Note: the PDK is modified. The flow below ran on ASAP7 with modified .lib files, in which the cells' delays, pin capacitances and power were randomly rescaled. The results are therefore not those of the original ASAP7. The other PDK files (.lef, .gds, wire RC) are unchanged.

==> src/rtl/pocket_scan_ctrl_if.sv <==
// pocket_scan_ctrl_if: ball-unit and hole-lookup signals of the pocket scanner
//   req/ballX/ballY      ball units -> scanner (level request, packed coordinates)
//   targetX/targetY      hole lookup -> scanner (registered, 1 clk after hole)
//   hole                 scanner -> hole lookup (0..5)
//   grant/busy/done/pocketed/pocketHole  scanner -> ball units (scan owner and result)
//   master: the ball units and lookup side; slave: the scanner
interface pocket_scan_ctrl_if #(
   parameter int NUM_BALLS = 4,
   parameter int COORD_W   = 11
);
   logic [NUM_BALLS-1:0]         req, grant;
   logic [NUM_BALLS*COORD_W-1:0] ballX, ballY;
   logic [COORD_W-1:0]           targetX, targetY;
   logic [2:0]                   hole, pocketHole;
   logic                         busy, done, pocketed;
   modport master (output req, ballX, ballY, targetX, targetY,
                   input  hole, grant, busy, done, pocketed, pocketHole);
   modport slave  (input  req, ballX, ballY, targetX, targetY,
                   output hole, grant, busy, done, pocketed, pocketHole);
endinterface

==> src/rtl/pocket_scan_ctrl.sv <==
// pocket_scan_ctrl: round-robin time-share of the hole lookup, scans holes 0..5 for pocketing
//   clk    system clock
//   reset  asynchronous active-high reset
//   bus    pocket_scan_ctrl_if.slave: req/ballX/ballY/targetX/targetY in,
//          hole/grant/busy/done/pocketed/pocketHole out
module pocket_scan_ctrl #(
   parameter int NUM_BALLS = 4,
   parameter int COORD_W   = 11,
   parameter int POCKET_R2 = 256
) (
   input logic               clk,
   input logic               reset,
   pocket_scan_ctrl_if.slave bus
);
   localparam int IW = $clog2(NUM_BALLS);
   localparam int SW = 2 * COORD_W;
   typedef enum logic [2:0] {IDLE, SETH, WAIT, CMP, DONE} state_t;
   state_t state, state_nx;
   logic [IW-1:0] ptr, sel, idx;
   logic found, hit, pocketed;
   logic [NUM_BALLS-1:0] grant;
   logic [2:0] hole, pocket_hole;
   logic [COORD_W-1:0] bx, by, dx, dy;
   logic [SW-1:0] dx2, dy2;
   logic [SW:0] sum;
   // first requester at or after the round-robin pointer, wrapping
   always_comb begin
      sel = '0;
      idx = '0;
      found = 1'b0;
      for (int i = 0; i < NUM_BALLS; i++) begin
         idx = IW'((int'(ptr) + i) % NUM_BALLS);
         if (!found && bus.req[idx]) begin
            found = 1'b1;
            sel = idx;
         end
      end
   end
   // magnitude by compare-then-subtract so a ball left/above the hole never wraps
   assign dx  = (bx >= bus.targetX) ? bx - bus.targetX : bus.targetX - bx;
   assign dy  = (by >= bus.targetY) ? by - bus.targetY : bus.targetY - by;
   assign sum = (SW+1)'(dx2) + (SW+1)'(dy2);
   assign hit = sum <= (SW+1)'(POCKET_R2);
   always_ff @(posedge clk or posedge reset)
      if (reset) state <= IDLE;
      else       state <= state_nx;
   always_comb begin
      state_nx = state;
      case (state)
         IDLE:    state_nx = found ? SETH : IDLE;
         SETH:    state_nx = WAIT;
         WAIT:    state_nx = CMP;
         CMP:     state_nx = (hit || hole == 3'd5) ? DONE : SETH;
         default: state_nx = IDLE;
      endcase
   end
   always_ff @(posedge clk or posedge reset)
      if (reset) begin
         ptr         <= '0;
         grant       <= '0;
         hole        <= '0;
         bx          <= '0;
         by          <= '0;
         dx2         <= '0;
         dy2         <= '0;
         pocketed    <= 1'b0;
         pocket_hole <= '0;
      end else begin
         case (state)
            IDLE: if (found) begin
               grant <= NUM_BALLS'(1) << sel;
               bx    <= bus.ballX[int'(sel)*COORD_W +: COORD_W];
               by    <= bus.ballY[int'(sel)*COORD_W +: COORD_W];
               hole  <= '0;
               ptr   <= (sel == IW'(NUM_BALLS-1)) ? '0 : sel + 1'b1;
            end
            WAIT: begin
               dx2 <= SW'(dx) * SW'(dx);
               dy2 <= SW'(dy) * SW'(dy);
            end
            CMP: begin
               if (hit || hole == 3'd5) begin
                  pocketed    <= hit;
                  pocket_hole <= hit ? hole : 3'd0;
               end else
                  hole <= hole + 3'd1;
            end
            DONE: begin
               grant <= '0;
               hole  <= '0;
            end
            default: ;
         endcase
      end
   assign bus.grant      = grant;
   assign bus.hole       = hole;
   assign bus.busy       = state != IDLE;
   assign bus.done       = state == DONE;
   assign bus.pocketed   = pocketed;
   assign bus.pocketHole = pocket_hole;
endmodule
==> src/flat_wrapper.sv <==
// flat-port wrapper written by rule: the top's interface ports become plain ports
module pocket_scan_ctrl_flat 
#(
   parameter int NUM_BALLS = 4,
   parameter int COORD_W   = 11,
   parameter int POCKET_R2 = 256
)
  (clk, reset, bus_req, bus_ballX, bus_ballY, bus_targetX, bus_targetY, bus_hole, bus_grant, bus_busy, bus_done, bus_pocketed, bus_pocketHole);
  pocket_scan_ctrl_if #(.NUM_BALLS(NUM_BALLS), .COORD_W(COORD_W)) bus_i ();
  input logic clk;
  input logic reset;
  input wire logic [$bits(bus_i.req)-1:0] bus_req;
  input wire logic [$bits(bus_i.ballX)-1:0] bus_ballX;
  input wire logic [$bits(bus_i.ballY)-1:0] bus_ballY;
  input wire logic [$bits(bus_i.targetX)-1:0] bus_targetX;
  input wire logic [$bits(bus_i.targetY)-1:0] bus_targetY;
  output wire logic [$bits(bus_i.hole)-1:0] bus_hole;
  output wire logic [$bits(bus_i.grant)-1:0] bus_grant;
  output wire logic [$bits(bus_i.busy)-1:0] bus_busy;
  output wire logic [$bits(bus_i.done)-1:0] bus_done;
  output wire logic [$bits(bus_i.pocketed)-1:0] bus_pocketed;
  output wire logic [$bits(bus_i.pocketHole)-1:0] bus_pocketHole;
  assign bus_i.req = bus_req;
  assign bus_i.ballX = bus_ballX;
  assign bus_i.ballY = bus_ballY;
  assign bus_i.targetX = bus_targetX;
  assign bus_i.targetY = bus_targetY;
  assign bus_hole = bus_i.hole;
  assign bus_grant = bus_i.grant;
  assign bus_busy = bus_i.busy;
  assign bus_done = bus_i.done;
  assign bus_pocketed = bus_i.pocketed;
  assign bus_pocketHole = bus_i.pocketHole;
  pocket_scan_ctrl #(.NUM_BALLS(NUM_BALLS), .COORD_W(COORD_W), .POCKET_R2(POCKET_R2)) u_core (.clk(clk), .reset(reset), .bus(bus_i));
endmodule
==> config.mk <==
export PLATFORM = asap7
export DESIGN_NAME = pocket_scan_ctrl_flat
export DESIGN_NICKNAME = d
export VERILOG_FILES = /design/src/rtl/pocket_scan_ctrl_if.sv /design/src/rtl/pocket_scan_ctrl.sv /design/src/flat_wrapper.sv
export SDC_FILE = /design/constraint.sdc
export NUM_CORES = 1
export LEC_CHECK = 0
export BUFFER_PORTS_ARGS = -buffer_cell BUFx4_ASAP7_75t_R
export CAP_MARGIN = 20
export CELL_PAD_IN_SITES_DETAIL_PLACEMENT = 0
export CELL_PAD_IN_SITES_GLOBAL_PLACEMENT = 1
export CORE_MARGIN = 1.5
export CORE_UTILIZATION = 30
export CORNER = TC
export CTS_CLUSTER_DIAMETER = 5
export CTS_CLUSTER_SIZE = 30
export DETAILED_ROUTE_END_ITERATION = 8
export GPL_ROUTABILITY_DRIVEN = 0
export PLACE_DENSITY_LB_ADDON = 0.1
export SYNTH_ARGS = -nofsm -noshare
export SYNTH_HDL_FRONTEND = slang
export SYNTH_SLANG_ARGS = --single-unit
export TC_NLDM_LIB_FILES = /design/modified/asap7sc7p5t_AO_RVT_TT_nldm_211120.lib /design/modified/asap7sc7p5t_INVBUF_RVT_TT_nldm_220122.lib /design/modified/asap7sc7p5t_OA_RVT_TT_nldm_211120.lib /design/modified/asap7sc7p5t_SIMPLE_RVT_TT_nldm_211120.lib /design/modified/asap7sc7p5t_SEQ_RVT_TT_nldm_220123.lib
==> constraint.sdc <==
# times in ps, capacitances in fF
create_clock -name clk -period 5080 [get_ports clk]
set_clock_uncertainty 5 [all_clocks]
set_input_delay 1524 -clock clk [delete_from_list [all_inputs] [get_ports clk]]
set_output_delay 1524 -clock clk [all_outputs]
set_load 0.5 [all_outputs]
==> asap7_excerpts/config.mk <==
# Some lines of asap7/config.mk
# A value set with ?= is a default, which the design's own settings replace.
export DONT_USE_CELLS          = *x1p*_ASAP7* *xp*_ASAP7*
export DONT_USE_CELLS          += SDF* ICG*
export IO_PLACER_H             ?= M4
export IO_PLACER_V             ?= M5
export MIN_ROUTING_LAYER       ?= M2
export MIN_CLK_ROUTING_LAYER   ?= M4
export MAX_ROUTING_LAYER       ?= M7
==> asap7_excerpts/tech.lef <==
# Some lines of asap7/lef/asap7_tech_1x_201209.lef
LAYER M1
  TYPE ROUTING ;
  DIRECTION VERTICAL ;
  PITCH 0.036 ;
  WIDTH 0.018 ;
END M1
LAYER M2
  TYPE ROUTING ;
  DIRECTION HORIZONTAL ;
  WIDTH 0.018 ;
  PITCH 0.045 0.036 ;
END M2
LAYER M3
  TYPE ROUTING ;
  DIRECTION VERTICAL ;
  PITCH 0.036 ;
  WIDTH 0.018 ;
END M3
LAYER M4
  TYPE ROUTING ;
  DIRECTION HORIZONTAL ;
  PITCH 0.048 ;
  WIDTH 0.024 ;
END M4
LAYER M5
  TYPE ROUTING ;
  DIRECTION VERTICAL ;
  PITCH 0.048 ;
  WIDTH 0.024 ;
END M5
LAYER M6
  TYPE ROUTING ;
  DIRECTION HORIZONTAL ;
  PITCH 0.064 ;
  WIDTH 0.032 ;
END M6
LAYER M7
  TYPE ROUTING ;
  DIRECTION VERTICAL ;
  PITCH 0.064 ;
  WIDTH 0.032 ;
  TYPE ROUTING ;
  DIRECTION VERTICAL ;
END M7
# Some lines of asap7/lef/asap7sc7p5t_28_R_1x_220121a.lef
SITE asap7sc7p5t
  CLASS CORE ;
  SIZE 0.054 BY 0.270 ;
END asap7sc7p5t
==> asap7_excerpts/setRC.tcl <==
# Some lines of asap7/setRC.tcl
# kohm/um and fF/um, for estimates until the routed wires are extracted.
set_layer_rc -layer M2 -resistance 4.62311E-02 -capacitance 1.84542E-01
set_layer_rc -layer M3 -resistance 3.63251E-02 -capacitance 1.53955E-01
set_layer_rc -layer M4 -resistance 2.03083E-02 -capacitance 1.89434E-01
set_layer_rc -layer M5 -resistance 1.93005E-02 -capacitance 1.71593E-01
set_layer_rc -layer M6 -resistance 1.18619E-02 -capacitance 1.76146E-01
set_layer_rc -layer M7 -resistance 1.25311E-02 -capacitance 1.47030E-01
set_wire_rc -signal -resistance 3.23151E-02 -capacitance 1.73323E-01
set_wire_rc -clock -resistance 5.13971E-02 -capacitance 1.44549E-01
==> asap7_excerpts/modified/cells.lib <==
/* Modified .lib (not the original ASAP7 values) */
/* Excerpt of the modified library that the flow read. Cells: for some kinds of gate, the type with
   the most instances after synthesis (run 1). Some cells of the worst setup path after layout (run
   1) are included. Delay tables are given for some arcs of that path, cut to the rows and columns
   near its slews and loads. Of an arc's conditions, only those that set its delay on the path are
   kept. The other tables are samples, cut to their first index points. Units and nominal
   conditions, the same in each file, are given once. Everything else is left out. */
/* /design/modified/asap7sc7p5t_AO_RVT_TT_nldm_211120.lib (modified) */
library (asap7sc7p5t_AO_RVT_TT_nldm_211120) {
  delay_model : table_lookup;
  capacitive_load_unit (1,ff);
  leakage_power_unit : "1pW";
  time_unit : "1ps";
  voltage_unit : "1V";
  nom_voltage : 0.7;
  lu_table_template (delay_template_7x7_x1) {
    variable_1 : input_net_transition;
    variable_2 : total_output_net_capacitance;
  }
  cell (AO21x1_ASAP7_75t_R) {
    area : 0.08748;
    leakage_power () {
      value : 109.2;
    }
    pin (Y) {
      direction : output;
      function : "(A1 * A2) + (B)";
      max_capacitance : 46.08;
    }
    pin (A1) {
      direction : input;
      capacitance : 0.594947;
    }
    pin (A2) {
      direction : input;
      capacitance : 0.609921;
    }
    pin (B) {
      direction : input;
      capacitance : 0.610689;
    }
  }
  cell (AOI211x1_ASAP7_75t_R) {
    area : 0.17496;
    pin (Y) {
      direction : output;
      function : "(!A1 * !B * !C) + (!A2 * !B * !C)";
      max_capacitance : 46.08;
      timing () {
        related_pin : "A2";
        timing_sense : negative_unate;
        timing_type : combinational;
        cell_fall (delay_template_7x7_x1) {
          index_1 ("40, 80, 160");
          index_2 ("2.88, 5.76, 11.52");
          values ( \
            "51.2193, 73.1434, 116.24", \
            "66.9632, 91.0573, 134.119", \
            "89.2275, 120.973, 170.254" \
          );
        }
      }
    }
    pin (A1) {
      direction : input;
      capacitance : 0.878847;
    }
    pin (A2) {
      direction : input;
      capacitance : 0.968412;
    }
    pin (B) {
      direction : input;
      capacitance : 0.942319;
    }
    pin (C) {
      direction : input;
      capacitance : 1.03168;
    }
  }
}
/* /design/modified/asap7sc7p5t_INVBUF_RVT_TT_nldm_220122.lib (modified) */
library (asap7sc7p5t_INVBUF_RVT_TT_nldm_211120) {
  lu_table_template (delay_template_7x7_x1) {
    variable_1 : input_net_transition;
    variable_2 : total_output_net_capacitance;
  }
  cell (BUFx2_ASAP7_75t_R) {
    area : 0.0729;
    leakage_power () {
      value : 143.247;
    }
    pin (Y) {
      direction : output;
      function : "A";
      max_capacitance : 92.16;
    }
    pin (A) {
      direction : input;
      capacitance : 0.582364;
    }
  }
  cell (BUFx4_ASAP7_75t_R) {
    area : 0.10206;
    pin (Y) {
      direction : output;
      function : "A";
      max_capacitance : 184.32;
      timing () {
        related_pin : "A";
        timing_sense : positive_unate;
        timing_type : combinational;
        cell_rise (delay_template_7x7_x1) {
          index_1 ("5, 10");
          index_2 ("2.88, 5.76, 11.52");
          values ( \
            "35.4005, 41.0994, 50.8224", \
            "37.8591, 43.8084, 53.3939" \
          );
        }
      }
    }
    pin (A) {
      direction : input;
      capacitance : 0.587239;
    }
  }
  cell (INVx1_ASAP7_75t_R) {
    area : 0.04374;
    leakage_power () {
      value : 51.6704;
    }
    pin (Y) {
      direction : output;
      function : "!A";
      max_capacitance : 46.08;
      timing () {
        related_pin : "A";
        timing_sense : negative_unate;
        timing_type : combinational;
        cell_fall (delay_template_7x7_x1) {
          index_1 ("40, 80");
          index_2 ("1.44, 2.88");
          values ( \
            "21.3871, 29.4998", \
            "28.4615, 39.8359" \
          );
        }
      }
    }
    pin (A) {
      direction : input;
      capacitance : 0.836903;
    }
  }
}
/* /design/modified/asap7sc7p5t_OA_RVT_TT_nldm_211120.lib (modified) */
library (asap7sc7p5t_OA_RVT_TT_nldm_211120) {
  lu_table_template (delay_template_7x7_x1) {
    variable_1 : input_net_transition;
    variable_2 : total_output_net_capacitance;
  }
  cell (OA21x2_ASAP7_75t_R) {
    area : 0.10206;
    leakage_power () {
      value : 231.169;
    }
    pin (Y) {
      direction : output;
      function : "(A1 * B) + (A2 * B)";
      max_capacitance : 92.16;
      timing () {
        related_pin : "A2";
        timing_sense : positive_unate;
        timing_type : combinational;
        cell_fall (delay_template_7x7_x1) {
          index_1 ("10, 20, 40");
          index_2 ("1.44, 2.88, 5.76");
          values ( \
            "27.6241, 31.435, 37.7335", \
            "31.0897, 34.8993, 41.2138", \
            "37.7102, 41.5417, 47.883" \
          );
        }
      }
    }
    pin (A1) {
      direction : input;
      capacitance : 0.693355;
    }
    pin (A2) {
      direction : input;
      capacitance : 0.731114;
    }
    pin (B) {
      direction : input;
      capacitance : 0.715817;
    }
  }
}
/* /design/modified/asap7sc7p5t_SIMPLE_RVT_TT_nldm_211120.lib (modified) */
library (asap7sc7p5t_SIMPLE_RVT_TT_nldm_211120) {
  lu_table_template (delay_template_7x7_x1) {
    variable_1 : input_net_transition;
    variable_2 : total_output_net_capacitance;
  }
  power_lut_template (power_template_7x7_x1) {
    variable_1 : input_transition_time;
    variable_2 : total_output_net_capacitance;
  }
  cell (AND2x2_ASAP7_75t_R) {
    area : 0.08748;
    leakage_power () {
      value : 182.739;
    }
    pin (Y) {
      direction : output;
      function : "(A * B)";
      max_capacitance : 92.16;
    }
    pin (A) {
      direction : input;
      capacitance : 0.502659;
    }
    pin (B) {
      direction : input;
      capacitance : 0.547375;
    }
  }
  cell (AND3x1_ASAP7_75t_R) {
    area : 0.08748;
    pin (Y) {
      direction : output;
      function : "(A * B * C)";
      max_capacitance : 46.08;
      timing () {
        related_pin : "B";
        timing_sense : positive_unate;
        timing_type : combinational;
        cell_fall (delay_template_7x7_x1) {
          index_1 ("20, 40");
          index_2 ("0.72, 1.44");
          values ( \
            "35.3674, 40.1649", \
            "44.5114, 49.4853" \
          );
        }
      }
    }
    pin (A) {
      direction : input;
      capacitance : 0.613345;
    }
    pin (B) {
      direction : input;
      capacitance : 0.575136;
    }
    pin (C) {
      direction : input;
      capacitance : 0.574382;
    }
  }
  cell (FAx1_ASAP7_75t_R) {
    area : 0.20412;
    leakage_power () {
      value : 165.507;
    }
    pin (CON) {
      direction : output;
      function : "(!A * !B) + (!A * !CI) + (!B * !CI)";
      max_capacitance : 46.08;
      timing () {
        related_pin : "B";
        timing_sense : negative_unate;
        timing_type : combinational;
        when : "(!A * CI)";
        cell_rise (delay_template_7x7_x1) {
          index_1 ("20, 40");
          index_2 ("1.44, 2.88, 5.76");
          values ( \
            "42.2392, 57.7804, 88.5042", \
            "50.8489, 66.3923, 97.1883" \
          );
        }
      }
      internal_power () {
        related_pin : "CI";
        when : "(!A * B)";
        rise_power (power_template_7x7_x1) {
          index_1 ("5, 10");
          index_2 ("0.72, 1.44");
          values ( \
            "0.332841, 0.334134", \
            "0.330487, 0.331625" \
          );
        }
      }
    }
    pin (SN) {
      direction : output;
      function : "(A * B * !CI) + (A * !B * CI) + (!A * B * CI) + (!A * !B * !CI)";
      max_capacitance : 46.08;
    }
    pin (A) {
      direction : input;
      capacitance : 2.44813;
    }
    pin (B) {
      direction : input;
      capacitance : 2.67559;
    }
    pin (CI) {
      direction : input;
      capacitance : 2.00258;
    }
  }
  cell (NAND2x1_ASAP7_75t_R) {
    area : 0.08748;
    leakage_power () {
      value : 92.1479;
    }
    pin (Y) {
      direction : output;
      function : "(!A) + (!B)";
      max_capacitance : 46.08;
      timing () {
        related_pin : "A";
        timing_sense : negative_unate;
        timing_type : combinational;
        cell_rise (delay_template_7x7_x1) {
          index_1 ("5, 10, 20");
          index_2 ("0.72, 1.44");
          values ( \
            "11.6224, 14.9423", \
            "13.5436, 16.9725", \
            "17.6408, 21.005" \
          );
        }
      }
    }
    pin (A) {
      direction : input;
      capacitance : 1.04959;
    }
    pin (B) {
      direction : input;
      capacitance : 1.04975;
    }
  }
  cell (NOR2x1_ASAP7_75t_R) {
    area : 0.08748;
    leakage_power () {
      value : 66.4709;
    }
    pin (Y) {
      direction : output;
      function : "(!A * !B)";
      max_capacitance : 46.08;
      timing () {
        related_pin : "A";
        timing_sense : negative_unate;
        timing_type : combinational;
        cell_rise (delay_template_7x7_x1) {
          index_1 ("5, 10");
          index_2 ("0.72, 1.44");
          values ( \
            "18.4224, 23.9914", \
            "21.4069, 27.0199" \
          );
        }
      }
    }
    pin (A) {
      direction : input;
      capacitance : 0.941278;
    }
    pin (B) {
      direction : input;
      capacitance : 0.956149;
    }
  }
  cell (OR2x2_ASAP7_75t_R) {
    area : 0.08748;
    leakage_power () {
      value : 234.29;
    }
    pin (Y) {
      direction : output;
      function : "(A) + (B)";
      max_capacitance : 92.16;
    }
    pin (A) {
      direction : input;
      capacitance : 0.719538;
    }
    pin (B) {
      direction : input;
      capacitance : 0.739485;
    }
  }
  cell (OR3x1_ASAP7_75t_R) {
    area : 0.08748;
    pin (Y) {
      direction : output;
      function : "(A) + (B) + (C)";
      max_capacitance : 46.08;
      timing () {
        related_pin : "C";
        timing_sense : positive_unate;
        timing_type : combinational;
        cell_fall (delay_template_7x7_x1) {
          index_1 ("10, 20");
          index_2 ("0.72, 1.44");
          values ( \
            "50.298, 56.5205", \
            "53.9111, 60.1249" \
          );
        }
      }
    }
    pin (A) {
      direction : input;
      capacitance : 0.839943;
    }
    pin (B) {
      direction : input;
      capacitance : 0.785348;
    }
    pin (C) {
      direction : input;
      capacitance : 0.785754;
    }
  }
  cell (TIEHIx1_ASAP7_75t_R) {
    area : 0.04374;
    leakage_power () {
      value : 0.859296;
    }
    pin (H) {
      direction : output;
      function : "1";
    }
  }
  cell (XNOR2x2_ASAP7_75t_R) {
    area : 0.16038;
    leakage_power () {
      value : 241.268;
    }
    pin (Y) {
      direction : output;
      function : "(A * B) + (!A * !B)";
      max_capacitance : 92.16;
      timing () {
        related_pin : "A";
        timing_sense : positive_unate;
        timing_type : combinational;
        when : "B";
        cell_rise (delay_template_7x7_x1) {
          index_1 ("5, 10, 20");
          index_2 ("1.44, 2.88, 5.76");
          values ( \
            "30.8349, 36.0387, 44.9753", \
            "32.4606, 37.6638, 46.6022", \
            "35.6262, 40.8121, 49.7173" \
          );
        }
      }
      internal_power () {
        related_pin : "B";
        when : "!A";
        rise_power (power_template_7x7_x1) {
          index_1 ("5, 10, 20");
          index_2 ("1.44, 2.88, 5.76");
          values ( \
            "0.558248, 0.567183, 0.575963", \
            "0.553734, 0.562299, 0.570758", \
            "0.547088, 0.555653, 0.564593" \
          );
        }
      }
    }
    pin (A) {
      direction : input;
      capacitance : 1.06019;
    }
    pin (B) {
      direction : input;
      capacitance : 1.02498;
    }
  }
}
/* /design/modified/asap7sc7p5t_SEQ_RVT_TT_nldm_220123.lib (modified) */
library (asap7sc7p5t_SEQ_RVT_TT_nldm_220123) {
  lu_table_template (delay_template_7x7) {
    variable_1 : input_net_transition;
    variable_2 : total_output_net_capacitance;
  }
  power_lut_template (passive_power_template_7x1) {
    variable_1 : input_transition_time;
  }
  cell (DFFASRHQNx1_ASAP7_75t_R) {
    area : 0.37908;
    leakage_power () {
      value : 337.609;
    }
    pin (QN) {
      direction : output;
      function : "IQN";
      max_capacitance : 46.08;
      timing () {
        related_pin : "CLK";
        timing_sense : non_unate;
        timing_type : rising_edge;
        cell_rise (delay_template_7x7) {
          index_1 ("5, 10, 20");
          index_2 ("0.72, 1.44");
          values ( \
            "52.8246, 58.1668", \
            "54.601, 59.9415", \
            "58.0571, 63.4153" \
          );
        }
      }
    }
    pin (CLK) {
      direction : input;
      capacitance : 0.583253;
      internal_power () {
        when : "(!D * !RESETN * !SETN * !QN)";
        rise_power (passive_power_template_7x1) {
          index_1 ("5, 10");
          values ( \
            "0.477955, 0.472753" \
          );
        }
      }
    }
    pin (D) {
      direction : input;
      capacitance : 0.707716;
    }
    pin (RESETN) {
      direction : input;
      capacitance : 0.932135;
    }
    pin (SETN) {
      direction : input;
      capacitance : 1.36011;
    }
    ff (IQN,IQNN) {
      clear : "!SETN";
      clocked_on : "CLK";
      next_state : "!D";
      preset : "!RESETN";
    }
  }
}
# results with the modified .lib
# --- Yosys cells after proc, flatten, opt, wreduce, memory -nomap -nowiden ---
# Cells that the tools add are included.
word_totals:
  reg_bits: 82
  inputBits: 116
  out_inout_bits: 13
  elab_cells: 84
op_classes:
  n_addsub: 10
  multipliers: 3
  order_cmp: 7
  eq_ne: 8
  n_shift: 3
  mux: 28
  reduce_logical: 15
ops:
  columns: ["op", "n"]
  rows:
  - ["44-bit by 32-bit variable part select with 11-bit output", 2]
  - ["11-bit by 11-bit multiplier with 22-bit output", 2]
  - ["11-bit subtractor", 4]
  - ["22-bit by 22-bit adder with 23-bit output", 1]
  - ["23-bit by 9-bit less-or-equal comparator with 1-bit output, second input constant", 1]
  - ["11-bit greater-or-equal comparator", 2]
  - ["11-bit two-way mux", 2]
  - ["2-bit by 3-bit < comparator with 1-bit output, second input constant", 4]
  - ["3-bit two-way mux", 4]
  - ["3-bit case mux with 4 select lines", 1]
  - ["2-bit two-way mux", 5]
  - ["1-bit two-way mux", 9]
  - ["3-bit case mux with 3 select lines", 1]
  - ["1-bit binary-select mux with 2-bit select", 4]
  - ["4-bit case mux with 2 select lines", 1]
  - ["3-bit by 2-bit == test with 1-bit output, second input constant", 2]
  - ["3-bit == test, second input constant", 2]
  - ["2-bit by 4-bit multiplier with 6-bit output, second input constant", 1]
  - ["2-bit AND reduction", 3]
  - ["3-bit nonzero test", 2]
  - ["2-bit by 1-bit adder with 2-bit output, second input constant", 2]
  - ["2-bit adder, second input constant", 2]
  - ["4-bit two-way mux", 1]
  - ["1-bit by 2-bit left shift with 4-bit output, first input constant", 1]
  - ["other kinds (11)", 15]

# --- Longest topological paths before layout ---
# Gate-level depths: netlist (run 1).
logic_depth:
  ltp_word: 15
  ltp_mapped: 32

# --- Worst setup path before layout (run 1) ---
# OpenSTA, ideal clock, no wires.
synth_timing:
  path_type: "input to register"
  startpoint: "input bus_targetY[8]"
  endpoint: "register u_core.dy2[20]"
  arrival_ps: 3203.4
  t_required_ps: 5066.5
  setup_slack_ps: 1863.1
  stages: 27
  path_buffers: 6
  cell_sequence: "BUFx2 > AND2x2 > OA21x2 > AOI221x1 > BUFx2 > BUFx2 > OR5x1 > OA211x2 > AND5x1 > BUFx2 > BUFx2 > AND2x2 > FAx1 > FAx1 > FAx1 > INVx1 > FAx1 > INVx1 > FAx1 > BUFx2 > OR2x2 > MAJx2 > OA21x2 > OR3x1 > AO31x2 > OR3x1 > AND3x1"
synth_via:
  elab_chain_len: 3
synth_lines:
  columns: ["item", "line", "source"]
  rows:
  - ["start: declaration", "flat_wrapper.sv:16", "input wire logic [$bits(bus_i.targetY)-1:0] bus_targetY;"]
  - ["11-bit subtractor / 11-bit greater-or-equal comparator (equally long branches)", "pocket_scan_ctrl.sv:41", "assign dy = (by >= bus.targetY) ? by - bus.targetY : bus.targetY - by;"]
  - ["11-bit two-way mux *", "pocket_scan_ctrl.sv:41", null]
  - ["11-bit by 11-bit multiplier with 22-bit output *", "pocket_scan_ctrl.sv:79", "dy2 <= SW'(dy) * SW'(dy);"]
  - ["end signal: assignment", "pocket_scan_ctrl.sv:79", null]
  - ["end: declaration", "pocket_scan_ctrl.sv:24", "logic [SW-1:0] dx2, dy2;"]
# Every way passes the cells marked *; elsewhere a longest branch is shown, timed or not.
# A chain may end at the register's enable or synchronous reset.

# --- Worst setup path in the final report (run 1) ---
layout_timing:
  startpoint: "input bus_targetY[0]"
  endpoint: "register u_core.dy2[20]"
# Same word-level chain as after synthesis.

# --- The excerpt's cells in the synthesized netlist (run 1) ---
synth_cells_by_type:
  columns: ["cell_type", "n", "total_area_um2"]
  rows:
  - ["INVx1", 187, 8.179]
  - ["AND2x2", 149, 13.035]
  - ["AO21x1", 144, 12.597]
  - ["XNOR2x2", 135, 21.651]
  - ["NAND2x1", 96, 8.398]
  - ["FAx1", 91, 18.575]
  - ["NOR2x1", 88, 7.698]
  - ["BUFx2", 81, 5.905]
  - ["DFFASRHQNx1", 80, 30.326]
  - ["OR2x2", 72, 6.299]
  - ["OA21x2", 61, 6.226]
  - ["AND3x1", 51, 4.461]
  - ["OR3x1", 48, 4.199]
  - ["AOI211x1", 12, 2.100]
  - ["TIEHIx1", 1, 0.044]
  - ["other types (33)", 462, 64.137]
  - ["all cells", 1758, 213.830]

# --- Cell delays on the worst setup path of the routed design (run 1) ---
# Extracted parasitics: loads include the wires, and delays are computed at the effective capacitance, not at the whole load.
layout_path_start:
  path_type: "input to register"
  input_arrival_ps: 1524.0
layout_arcs:
  columns: ["cell_type", "pins", "edges", "wire_delay_in_ps", "input_slew_ps", "load_cap_fF", "arc_delay_ps", "t_out_ps"]
  rows:
  - ["BUFx4", "A -> Y", "rise -> rise", 0.1, 0.2, 2.88, 33.0, 1557.0]
  - ["AND2x2", "B -> Y", "rise -> rise", 0.3, 20.2, 3.00, 50.0, 1607.3]
  - ["AO221x1", "B1 -> Y", "rise -> rise", 0.2, 34.6, 4.60, 64.7, 1672.2]
  - ["AOI211x1", "A2 -> Y", "rise -> fall", 0.5, 64.3, 10.16, 116.3, 1789.0]
  - ["OR4x1", "C -> Y", "fall -> fall", 1.2, 189.7, 0.69, 104.3, 1894.5]
  - ["AND4x2", "D -> Y", "fall -> fall", 0.1, 28.7, 4.63, 58.8, 1953.3]
  - ["AO21x1", "A2 -> Y", "fall -> fall", 0.7, 37.3, 1.82, 42.4, 1996.4]
  - ["AND3x2", "C -> Y", "fall -> fall", 0.1, 24.7, 5.21, 56.8, 2053.3]
  - ["OR2x2", "B -> Y", "fall -> fall", 0.5, 41.7, 11.65, 90.6, 2144.4]
  - ["AND2x2", "A -> Y", "fall -> fall", 2.3, 83.5, 2.71, 81.7, 2228.4]
  - ["FAx1", "B -> CON", "fall -> rise", 0.1, 29.5, 4.68, 81.0, 2309.5]
  - ["FAx1", "CON -> SN", "rise -> fall", 0.0, 136.8, 3.64, 76.2, 2385.7]
  - ["[4 not listed]", null, null, null, null, null, null, null]
  - ["INVx1", "A -> Y", "fall -> rise", 0.1, 55.5, 2.71, 37.4, 2698.4]
  - ["FAx1", "B -> CON", "rise -> fall", 0.2, 44.5, 2.74, 54.5, 2753.0]
  - ["FAx1", "CON -> SN", "fall -> rise", 0.0, 68.4, 0.90, 38.7, 2791.7]
  - ["INVx1", "A -> Y", "rise -> fall", 0.1, 57.6, 2.11, 28.8, 2820.6]
  - ["FAx1", "CI -> SN", "fall -> fall", 0.2, 33.5, 5.61, 184.8, 3005.6]
  - ["OR2x2", "B -> Y", "fall -> fall", 0.2, 224.7, 2.09, 105.5, 3111.3]
  - ["MAJx2", "C -> Y", "fall -> fall", 0.1, 34.1, 1.61, 48.5, 3159.9]
  - ["OA21x2", "A2 -> Y", "fall -> fall", 0.1, 20.8, 0.89, 29.9, 3189.9]
  - ["OR3x1", "C -> Y", "fall -> fall", 0.1, 10.4, 1.13, 53.9, 3243.9]
  - ["AO31x2", "A3 -> Y", "fall -> fall", 0.1, 26.5, 1.93, 35.4, 3279.3]
  - ["OR3x1", "B -> Y", "fall -> fall", 0.1, 15.7, 0.82, 52.6, 3332.1]
  - ["AND3x1", "B -> Y", "fall -> fall", 0.1, 22.3, 0.74, 36.5, 3368.7]
layout_capture:
  arrival_ps: 3368.7
  t_required_ps: 5161.5
  setup_slack_ps: 1792.8

# results with the modified .lib
==> impl_metrics.tcl, run 1 <==
set metrics [dict create \
    syn_inst 1758 \
    clock_path_buffers 2 \
    post_cts_resized 0 \
    fp.dieW_um 29.7 \
    synth.distinct_cells 48 \
    max_slew_margin 0.199 \
    ctsHoldBuffers 0 \
    ys.flop_type "DFFASRHQNx1" \
    status "complete, no violations" \
    hold_ws_ps 57.6 \
    crit_path_start "bus_targetY[0]" \
    critPathMaxFanout 13 \
    ys_top_cells_by_count "187 x INVx1, 149 x AND2x2, 144 x AO21x1, 135 x XNOR2x2, 96 x NAND2x1" \
    area_delta_synth_final_pct 9.29 \
    clk_pin_slew_ps 31 \
    slowest_delay_ps 185 \
    rsz0062_at_grt "no" \
    viasPerCell 7.33 \
    htreeDepth 3 \
    cts_buffers 9 \
    finalSetupViolations 0 \
    remaining_drc_errors 0 \
    placed_cell_area_um2 231 \
    antenna_left 0 \
    worstHoldStart "u_core.bus.pocketHole[2]" \
    synth_top_area_share 0.142 \
    cp_top_family "adder cells" \
    crit_slowest_cell "FAx1" \
    syn_area_um2 214 \
    first_global_vias 14300 \
    critPathKind "in -> reg" \
    dieArea_um2 882 \
    setup_ws_ps 1793 \
    drtPass1Iterations 4 \
    core-area_um2 706 \
    crit_buf_inv 3 \
    grt_max_degree 72 \
    worst_ep_required_time_ps 5162 \
    crit_arrival_ps 3369 \
    grt_pass1_wl_um 7840 \
    drive_gt1_frac 0.439 \
    cts_root_buf "BUFx8" \
    diodes 0 \
    routed_wl_um 5020 \
    track_usage 0.0673 \
    fin_crit_sh 0.647 \
    r2r_slack_ps 3167 \
    yosysSeqAreaShare 0.142 \
    fin_crit_ps 3287 \
    wl_per_cell_um 2.34 \
    path_cells "BUFx4 > AND2x2 > AO221x1 > AOI211x1 > OR4x1 > AND4x2 > AO21x1 > AND3x2 > OR2x2 > AND2x2 > FAx1 > FAx1 > FAx1 > INVx1 > FAx1 > INVx1 > FAx1 > OR2x2 > MAJx2 > OA21x2 > OR3x1 > AO31x2 > OR3x1 > AND3x1" \
    async_reset_ff_frac 1.00 \
    slew_viol_final 0 \
    worst_slew_pin_slew_ps 256 \
    pin_count 129 \
    fin_nets 2100 \
    crit_path_frequent_cell "FAx1" \
    drtIter0Drc 315 \
    design_area_um2 234 \
    synth.area.top_cells "DFFASRHQNx1 14%, XNOR2x2 10%, FAx1 8.7%" \
    maxCapViolations 0 \
    cts_sinks 80 \
    cp-end-kind "flip-flop" \
    worstSkewPairLatency_ps 94 \
    max_freq_mhz 304 \
    syn-mean-instance-area_um2 0.122 \
    initial_core_util 0.303 \
    pre_cts_ws_ps 1682 \
    grt_overflow_total 0 \
    synth_warnings 1 \
    hold_path.class "reg -> reg" \
    finalSetupTns_ps 0 \
    ys_ff_latch 80 \
    dp_hpwl_um 4150 \
    yosysTopAreaCell "DFFASRHQNx1" \
    num_rows 98 \
    postCtsSetupRepairBufs 0 \
    yosysMostFrequentCell "INVx1" \
    cts_tree "built" \
    port-buffer-count 128 \
    num_vias 15700 \
    reg2reg_from "u_core.by[1]" \
    dieHeight_um 29.7 \
    critPathLaunchType "input pin" \
    hold_viol 0 \
]
## path summary, 6_finish.rpt
check | end | cells past startpoint
worst max-delay path | u_core.dy2[20] | 24
worst min-delay path | u_core.bus.pocketHole[2] | 1
worst max register to register | u_core.dy2[20] | 23
worst min register to register | u_core.bus.pocketHole[2] | 1
max in group asynchronous | u_core.dy2[17] | 3
min in group asynchronous | u_core.by[0] | 2
## final cells by class
class	instances	area, um^2
clock inverters	6	0.583
repair buffers	141	14.3
flip-flops and latches	80	30.3
multi-input cells	1394	168
well taps	246	7.17
clock buffers	10	1.69
inverters	187	8.21
fillers	3438	472
tie cells	80	3.50
## placed cells by master, fill, tap and decap left out, types with 9 or more instances in the layout
| cell type | instances |
|---|---|
| BUFx8 | 9 |
| NOR2x1 | 88 |
| DFFASRHQNx1 | 80 |
| OR4x1 | 25 |
| OAI21x1 | 28 |
| BUFx4 | 128 |
| OA31x2 | 13 |
| XOR2x2 | 67 |
| AO222x2 | 22 |
| MAJx2 | 78 |
| AND3x1 | 51 |
| AO32x1 | 19 |
| AO22x1 | 15 |
| OR3x1 | 48 |
| AOI211x1 | 12 |
| NAND2x1 | 96 |
| BUFx3 | 12 |
| INVx1 | 186 |
| FAx1 | 91 |
| XNOR2x2 | 135 |
| OA21x2 | 61 |
| OR2x2 | 72 |
| AOI21x1 | 28 |
| AO221x1 | 13 |
| AO21x1 | 144 |
| AO211x2 | 14 |
| OA211x2 | 37 |
| AND4x1 | 24 |
| OA22x2 | 10 |
| TIEHIx1 | 80 |
| AND2x2 | 149 |
## worst reg2reg max path, stage by stage (launching register included)
cell and delay (ps):
DFFASRHQNx1 106, OA22x2 48, AO221x1 55, AOI211x1 117
OR4x1 106, AND4x2 59, AO21x1 43, AND3x2 57
OR2x2 91, AND2x2 84, FAx1 157, FAx1 172
FAx1 103, INVx1 37, FAx1 93, INVx1 29
FAx1 185, OR2x2 106, MAJx2 49, OA21x2 30
OR3x1 54, AO31x2 35, OR3x1 53, AND3x1 37
## per-stage QoR
stage / instances / util
after global routing: 2144 / 0.331
final: 2144 / 0.331
after detailed placement: 2128 / 0.328
after CTS: 2144 / 0.331
after global placement: 2128 / 0.328
after floorplan: 1837 / -
## layer usage
metal | track usage | routed length (um) | vias to the layer above
M7 | 0 | 0 | -
M6 | 0 | 0 | 0
M5 | 0.00712 | 41 | 0
M4 | 0.0227 | 394 | 44
M3 | 0.132 | 2390 | 618
M2 | 0.165 | 2190 | 9009
M1 | - | - | 6038
## registers in the layout, indices dropped and copies added, names as in the netlist
signal	cells
u_core.bus.grant	4
u_core.bus.hole	3
u_core.bus.pocketHole	3
u_core.bus.pocketed	1
u_core.bx	11
u_core.by	11
u_core.dx2	21
u_core.dy2	21
u_core.ptr	2
u_core.state	3
## kinds of logic (layout without fill, tap and decap cells)
family / Yosys count / in the layout / share of synthesized area
adder cells (fa/ha/maj): 169 / 169 / 0.135
XOR/XNOR: 202 / 202 / 0.152
buffers and inverters: 283 / 344 / 0.0725
AND/OR/NAND/NOR: 580 / 580 / 0.246
other: 1 / 80 / 0.000205
AO/OA/AOI/OAI: 443 / 443 / 0.253
flip-flops: 80 / 80 / 0.142
Power of run 1 is not shown: default switching activity piles up to over one toggle a cycle in this logic, so the estimate is an artifact.
==> run 2, diff against run 1 <==
==> constraint.sdc (replaced) <==
# times in ps, capacitances in fF
create_clock -name clk -period 3230 [get_ports clk]
set_clock_uncertainty 5 [all_clocks]
set_input_delay 969 -clock clk [delete_from_list [all_inputs] [get_ports clk]]
set_output_delay 969 -clock clk [all_outputs]
set_load 0.5 [all_outputs]
# results with the modified .lib
==> run 2 against run 1 <==
Final area about the same. Die area unchanged. Worst hold slack better by 0.065 ps. Register-to-register slack worse by 1900 ps. Critical endpoint unchanged. Sequential share of layout area about the same. Critical path type unchanged. Critical path depth unchanged. Core utilization about the same. Via count unchanged. Sequential cell count unchanged. Clock-buffer cell count unchanged.
==> impl_metrics.tcl, run 2 (synthesized netlist as in run 1, its figures left out) <==
set metrics [dict create \
    fp.dieW_um 29.7 \
    crit_arrival_ps 2822 \
    drive_gt1_frac 0.439 \
    slowest_delay_ps 187 \
    core-area_um2 706 \
    hold_viol 0 \
    fin_nets 2100 \
    num_rows 98 \
    htreeDepth 3 \
    postCtsSetupRepairBufs 0 \
    cts_buffers 9 \
    first_global_vias 14600 \
    largest_registers "u_core.dx2 (21), u_core.dy2 (21)" \
    worst_ep_required_time_ps 3310 \
    area_delta_synth_final_pct 9.38 \
    track_usage 0.0681 \
    routed_wl_um 5060 \
    status "complete, no violations" \
    cts_sinks 80 \
    clock_path_buffers 2 \
    maxCapViolations 0 \
    max_freq_mhz 365 \
    rsz0062_at_grt "no" \
    slew_viol_final 0 \
    crit_path_frequent_cell "FAx1" \
    fillerInstances 3453 \
    drtIter0Drc 350 \
    drtPass1Iterations 4 \
    remaining_drc_errors 0 \
    finalSetupTns_ps 0 \
    antenna_left 0 \
    crit_path_start "bus_targetY[0]" \
    critPathMaxFanout 13 \
    dieArea_um2 882 \
    post_cts_resized 0 \
    reg2reg_from "u_core.by[1]" \
    hold_path.class "reg -> reg" \
    worstSkewPairLatency_ps 94 \
    fin_crit_ps 2743 \
    finalSetupViolations 0 \
    diodes 0 \
    num_vias 15700 \
    viasPerCell 7.33 \
    path_cells "BUFx4 > AND2x2 > AO221x1 > AOI211x1 > OR4x1 > AND4x2 > AO21x1 > AND3x2 > OR2x2 > AND2x2 > FAx1 > FAx1 > FAx1 > INVx1 > FAx1 > INVx1 > FAx1 > OR2x2 > MAJx2 > OA21x2 > OR3x1 > AO31x2 > OR3x1 > AND3x1" \
    initial_core_util 0.303 \
    critPathLaunchType "input pin" \
    worst_slew_pin_slew_ps 262 \
    max_slew_margin 0.182 \
    dieHeight_um 29.7 \
    pin_count 129 \
    cts_tree "built" \
    wl_per_cell_um 2.36 \
    fin_crit_sh 0.849 \
    grt_overflow_total 0 \
    cp-end-kind "flip-flop" \
    ctsHoldBuffers 0 \
    port-buffer-count 128 \
    mostFrequentLayoutCell "INVx1" \
    clk_pin_slew_ps 31 \
    grt_max_degree 72 \
    crit_slowest_cell "FAx1" \
    dp_hpwl_um 4170 \
    layout_common_cells "186 x INVx1, 149 x AND2x2, 144 x AO21x1" \
    cts_root_buf "BUFx8" \
    worstHoldStart "u_core.bus.pocketHole[2]" \
    critPathKind "in -> reg" \
    grt_pass1_wl_um 7930 \
    r2r_slack_ps 1304 \
]
## run 2: cell type report
class	instances	area, um^2	share of cell area
sequential	80	30.3	0.130
clock buffer	10	1.69	0.00723
tie	80	3.50	0.0150
multi-input combinational	1394	168	0.718
tap	246	7.17	0.0307
timing repair buffer	141	14.3	0.0610
clock inverter	6	0.787	0.00337
inverter	187	8.21	0.0351
## run 2: per-layer routing
| metal | vias to the layer above | wire [um] | track usage | part of all wire |
|---|---|---|---|---|
| M7 | - | 0 | 0 | 0 |
| M5 | 0 | 59 | 0.00917 | 0.012 |
| M2 | 9083 | 2250 | 0.168 | 0.44 |
| M4 | 46 | 361 | 0.0219 | 0.071 |
| M6 | 0 | 0 | 0 | 0 |
| M3 | 546 | 2390 | 0.133 | 0.47 |
| M1 | 6034 | - | - | - |
## run 2: final timing paths
kind,end,cells after the start
max,u_core.dy2[20],24
min,u_core.bus.pocketHole[2],1
max reg2reg,u_core.dy2[20],23
min reg2reg,u_core.bus.pocketHole[2],1
max in group asynchronous,u_core.dy2[19],3
min in group asynchronous,u_core.by[0],2
## run 2: stage by stage
step	std cells	utilization	area (um^2)	hold WS, ps	setup WS, ps
after floorplan	1837	-	217	56.2	568
after global placement	2128	0.328	231	58.3	409
after detailed placement	2128	0.328	231	58.9	378
after CTS	2144	0.331	234	58.0	478
after global routing	2144	0.331	234	59.3	416
final	2144	0.331	234	57.7	487
## run 2: critical path: cells and delay by family
kind | cells | cell delay (ps)
AND/OR/NAND/NOR | 10 | 692
buffers and inverters | 3 | 99
adder cells (fa/ha/maj) | 6 | 766
AO/OA/AOI/OAI | 5 | 289
Power of run 2 is left out for the same reason.
==> run 3, diff against run 2 <==
==> constraint.sdc (replaced) <==
# times in ps, capacitances in fF
create_clock -name clk -period 2340 [get_ports clk]
set_clock_uncertainty 5 [all_clocks]
set_input_delay 702 -clock clk [delete_from_list [all_inputs] [get_ports clk]]
set_output_delay 702 -clock clk [all_outputs]
set_load 0.5 [all_outputs]
# results with the modified .lib
==> run 3 against run 2 <==
Critical path depth up 6. Final area up 1.3%. Register-to-register slack worse by 650 ps. Global-route usage about the same. Largest cell class unchanged. First-iteration DRC count down 1.1%. Non-clock buffer count up 38. Clock-buffer cell count up 1. Final cell count up 1.8%. Worst setup slack worse by 380 ps. Sequential share of layout area down 0.16 points.
==> impl_metrics.tcl, run 3 (synthesized netlist as in run 1, its figures left out) <==
set metrics [dict create \
    maxCapViolations 0 \
    fillerInstances 3486 \
    grt_max_degree 48 \
    cts_tree "built" \
    max_slew_margin 0.189 \
    finalSetupViolations 0 \
    worstSkewPairLatency_ps 95 \
    track_usage 0.0680 \
    routed_wl_um 5050 \
    dr_wl_m4_um 383 \
    postCtsSetupRepairBufs 0 \
    htreeDepth 3 \
    drive_gt1_frac 0.450 \
    largest_registers "u_core.dx2 (21), u_core.dy2 (21)" \
    diodes 0 \
    post_cts_resized 0 \
    grt_overflow_total 0 \
    worst_slew_pin_slew_ps 260 \
    layout_common_cells "186 x INVx1, 149 x AND2x2, 144 x AO21x1" \
    dieHeight_um 29.7 \
    crit_arrival_ps 2295 \
    cts_root_buf "BUFx8" \
    critPathLaunchType "input pin" \
    drtIter0Drc 346 \
    max_freq_mhz 449 \
    crit_path_frequent_cell "MAJx2" \
    dp_hpwl_um 4240 \
    fp.dieW_um 29.7 \
    rsz0062_at_grt "no" \
    fin_crit_ps 2228 \
    viasPerCell 7.27 \
    fin_crit_sh 0.952 \
    crit_buf_inv 3 \
    num_vias 15900 \
    remaining_drc_errors 0 \
    status "complete, no violations" \
    crit_slowest_cell "FAx1" \
    critPathKind "in -> reg" \
    pin_count 129 \
    mostFrequentLayoutCell "INVx1" \
    cp-end-kind "flip-flop" \
    critPathMaxFanout 17 \
    hold_viol 0 \
    port-buffer-count 128 \
    hold_path.class "reg -> reg" \
    slowest_delay_ps 144 \
    worst_ep_required_time_ps 2407 \
    area_delta_synth_final_pct 10.8 \
    antenna_left 0 \
    slew_viol_final 0 \
    dr_wl_m3_um 2480 \
    initial_core_util 0.303 \
    num_rows 98 \
    clock_path_buffers 2 \
    first_global_vias 15000 \
    cts_buffers 9 \
    core-area_um2 706 \
    cts_sinks 80 \
    dieArea_um2 882 \
    cp_top_family "adder cells" \
    ctsHoldBuffers 0 \
    grt_pass1_wl_um 7940 \
    wl_per_cell_um 2.31 \
    route.layer.m2.wl_um 2150 \
    clk_pin_slew_ps 29 \
    finalSetupTns_ps 0 \
    fin_nets 2138 \
    drtPass1Iterations 3 \
]
==> run 3: cell count changes in the layout (fill, tap and decap cells not counted), sizes merged <==
cell	previous run	this run
CKINVDC	1	0
BUF	151	190
==> run 3: layer usage <==
metal / track usage / up-vias / part of all wire
M1: - / 6113 / -
M2: 0.161 / 9114 / 0.43
M3: 0.139 / 586 / 0.49
M4: 0.0225 / 46 / 0.076
M5: 0.00761 / 0 / 0.0085
M6: 0 / 0 / 0
M7: 0 / - / 0
==> run 3: area by class of cell <==
type | count | area, um^2 | area share
multi-input cells | 1394 | 168 | 0.709
flip-flops and latches | 80 | 30.3 | 0.128
repair buffers | 179 | 17.5 | 0.0740
inverters | 187 | 8.21 | 0.0347
well taps | 246 | 7.17 | 0.0303
tie cells | 80 | 3.50 | 0.0148
clock buffers | 11 | 1.76 | 0.00745
clock inverters | 5 | 0.452 | 0.00191
==> run 3: per-stage QoR <==
| step | utilization | hold WS [ps] | setup WS, ps | area [um^2] | std cells |
|---|---|---|---|---|---|
| 2_1_floorplan | - | 56.2 | 3.02 | 217 | 1837 |
| 3_3_place_gp | 0.332 | 58.4 | 26.7 | 235 | 2166 |
| 3_5_place_dp | 0.332 | 58.5 | 9.16 | 235 | 2166 |
| 4_1_cts | 0.336 | 57.6 | 109 | 237 | 2182 |
| 5_1_grt | 0.336 | 60.5 | 41.4 | 237 | 2182 |
| 6_report | 0.336 | 57.0 | 112 | 237 | 2182 |
==> run 3: worst paths after layout <==
check	from	end	slack, ps	cells after the start
worst min-delay path	u_core.bus.pocketHole[0]	u_core.bus.pocketHole[0]	57	1
worst min register to register	u_core.bus.pocketHole[0]	u_core.bus.pocketHole[0]	57	1
min in group asynchronous	reset	u_core.by[0]	671	2
worst max register to register	u_core.bx[9]	u_core.dx2[17]	659	29
max in group asynchronous	reset	u_core.dx2[19]	1461	3
worst max-delay path	bus_targetX[9]	u_core.dx2[17]	112	30
Power of run 3 is left out for the same reason.
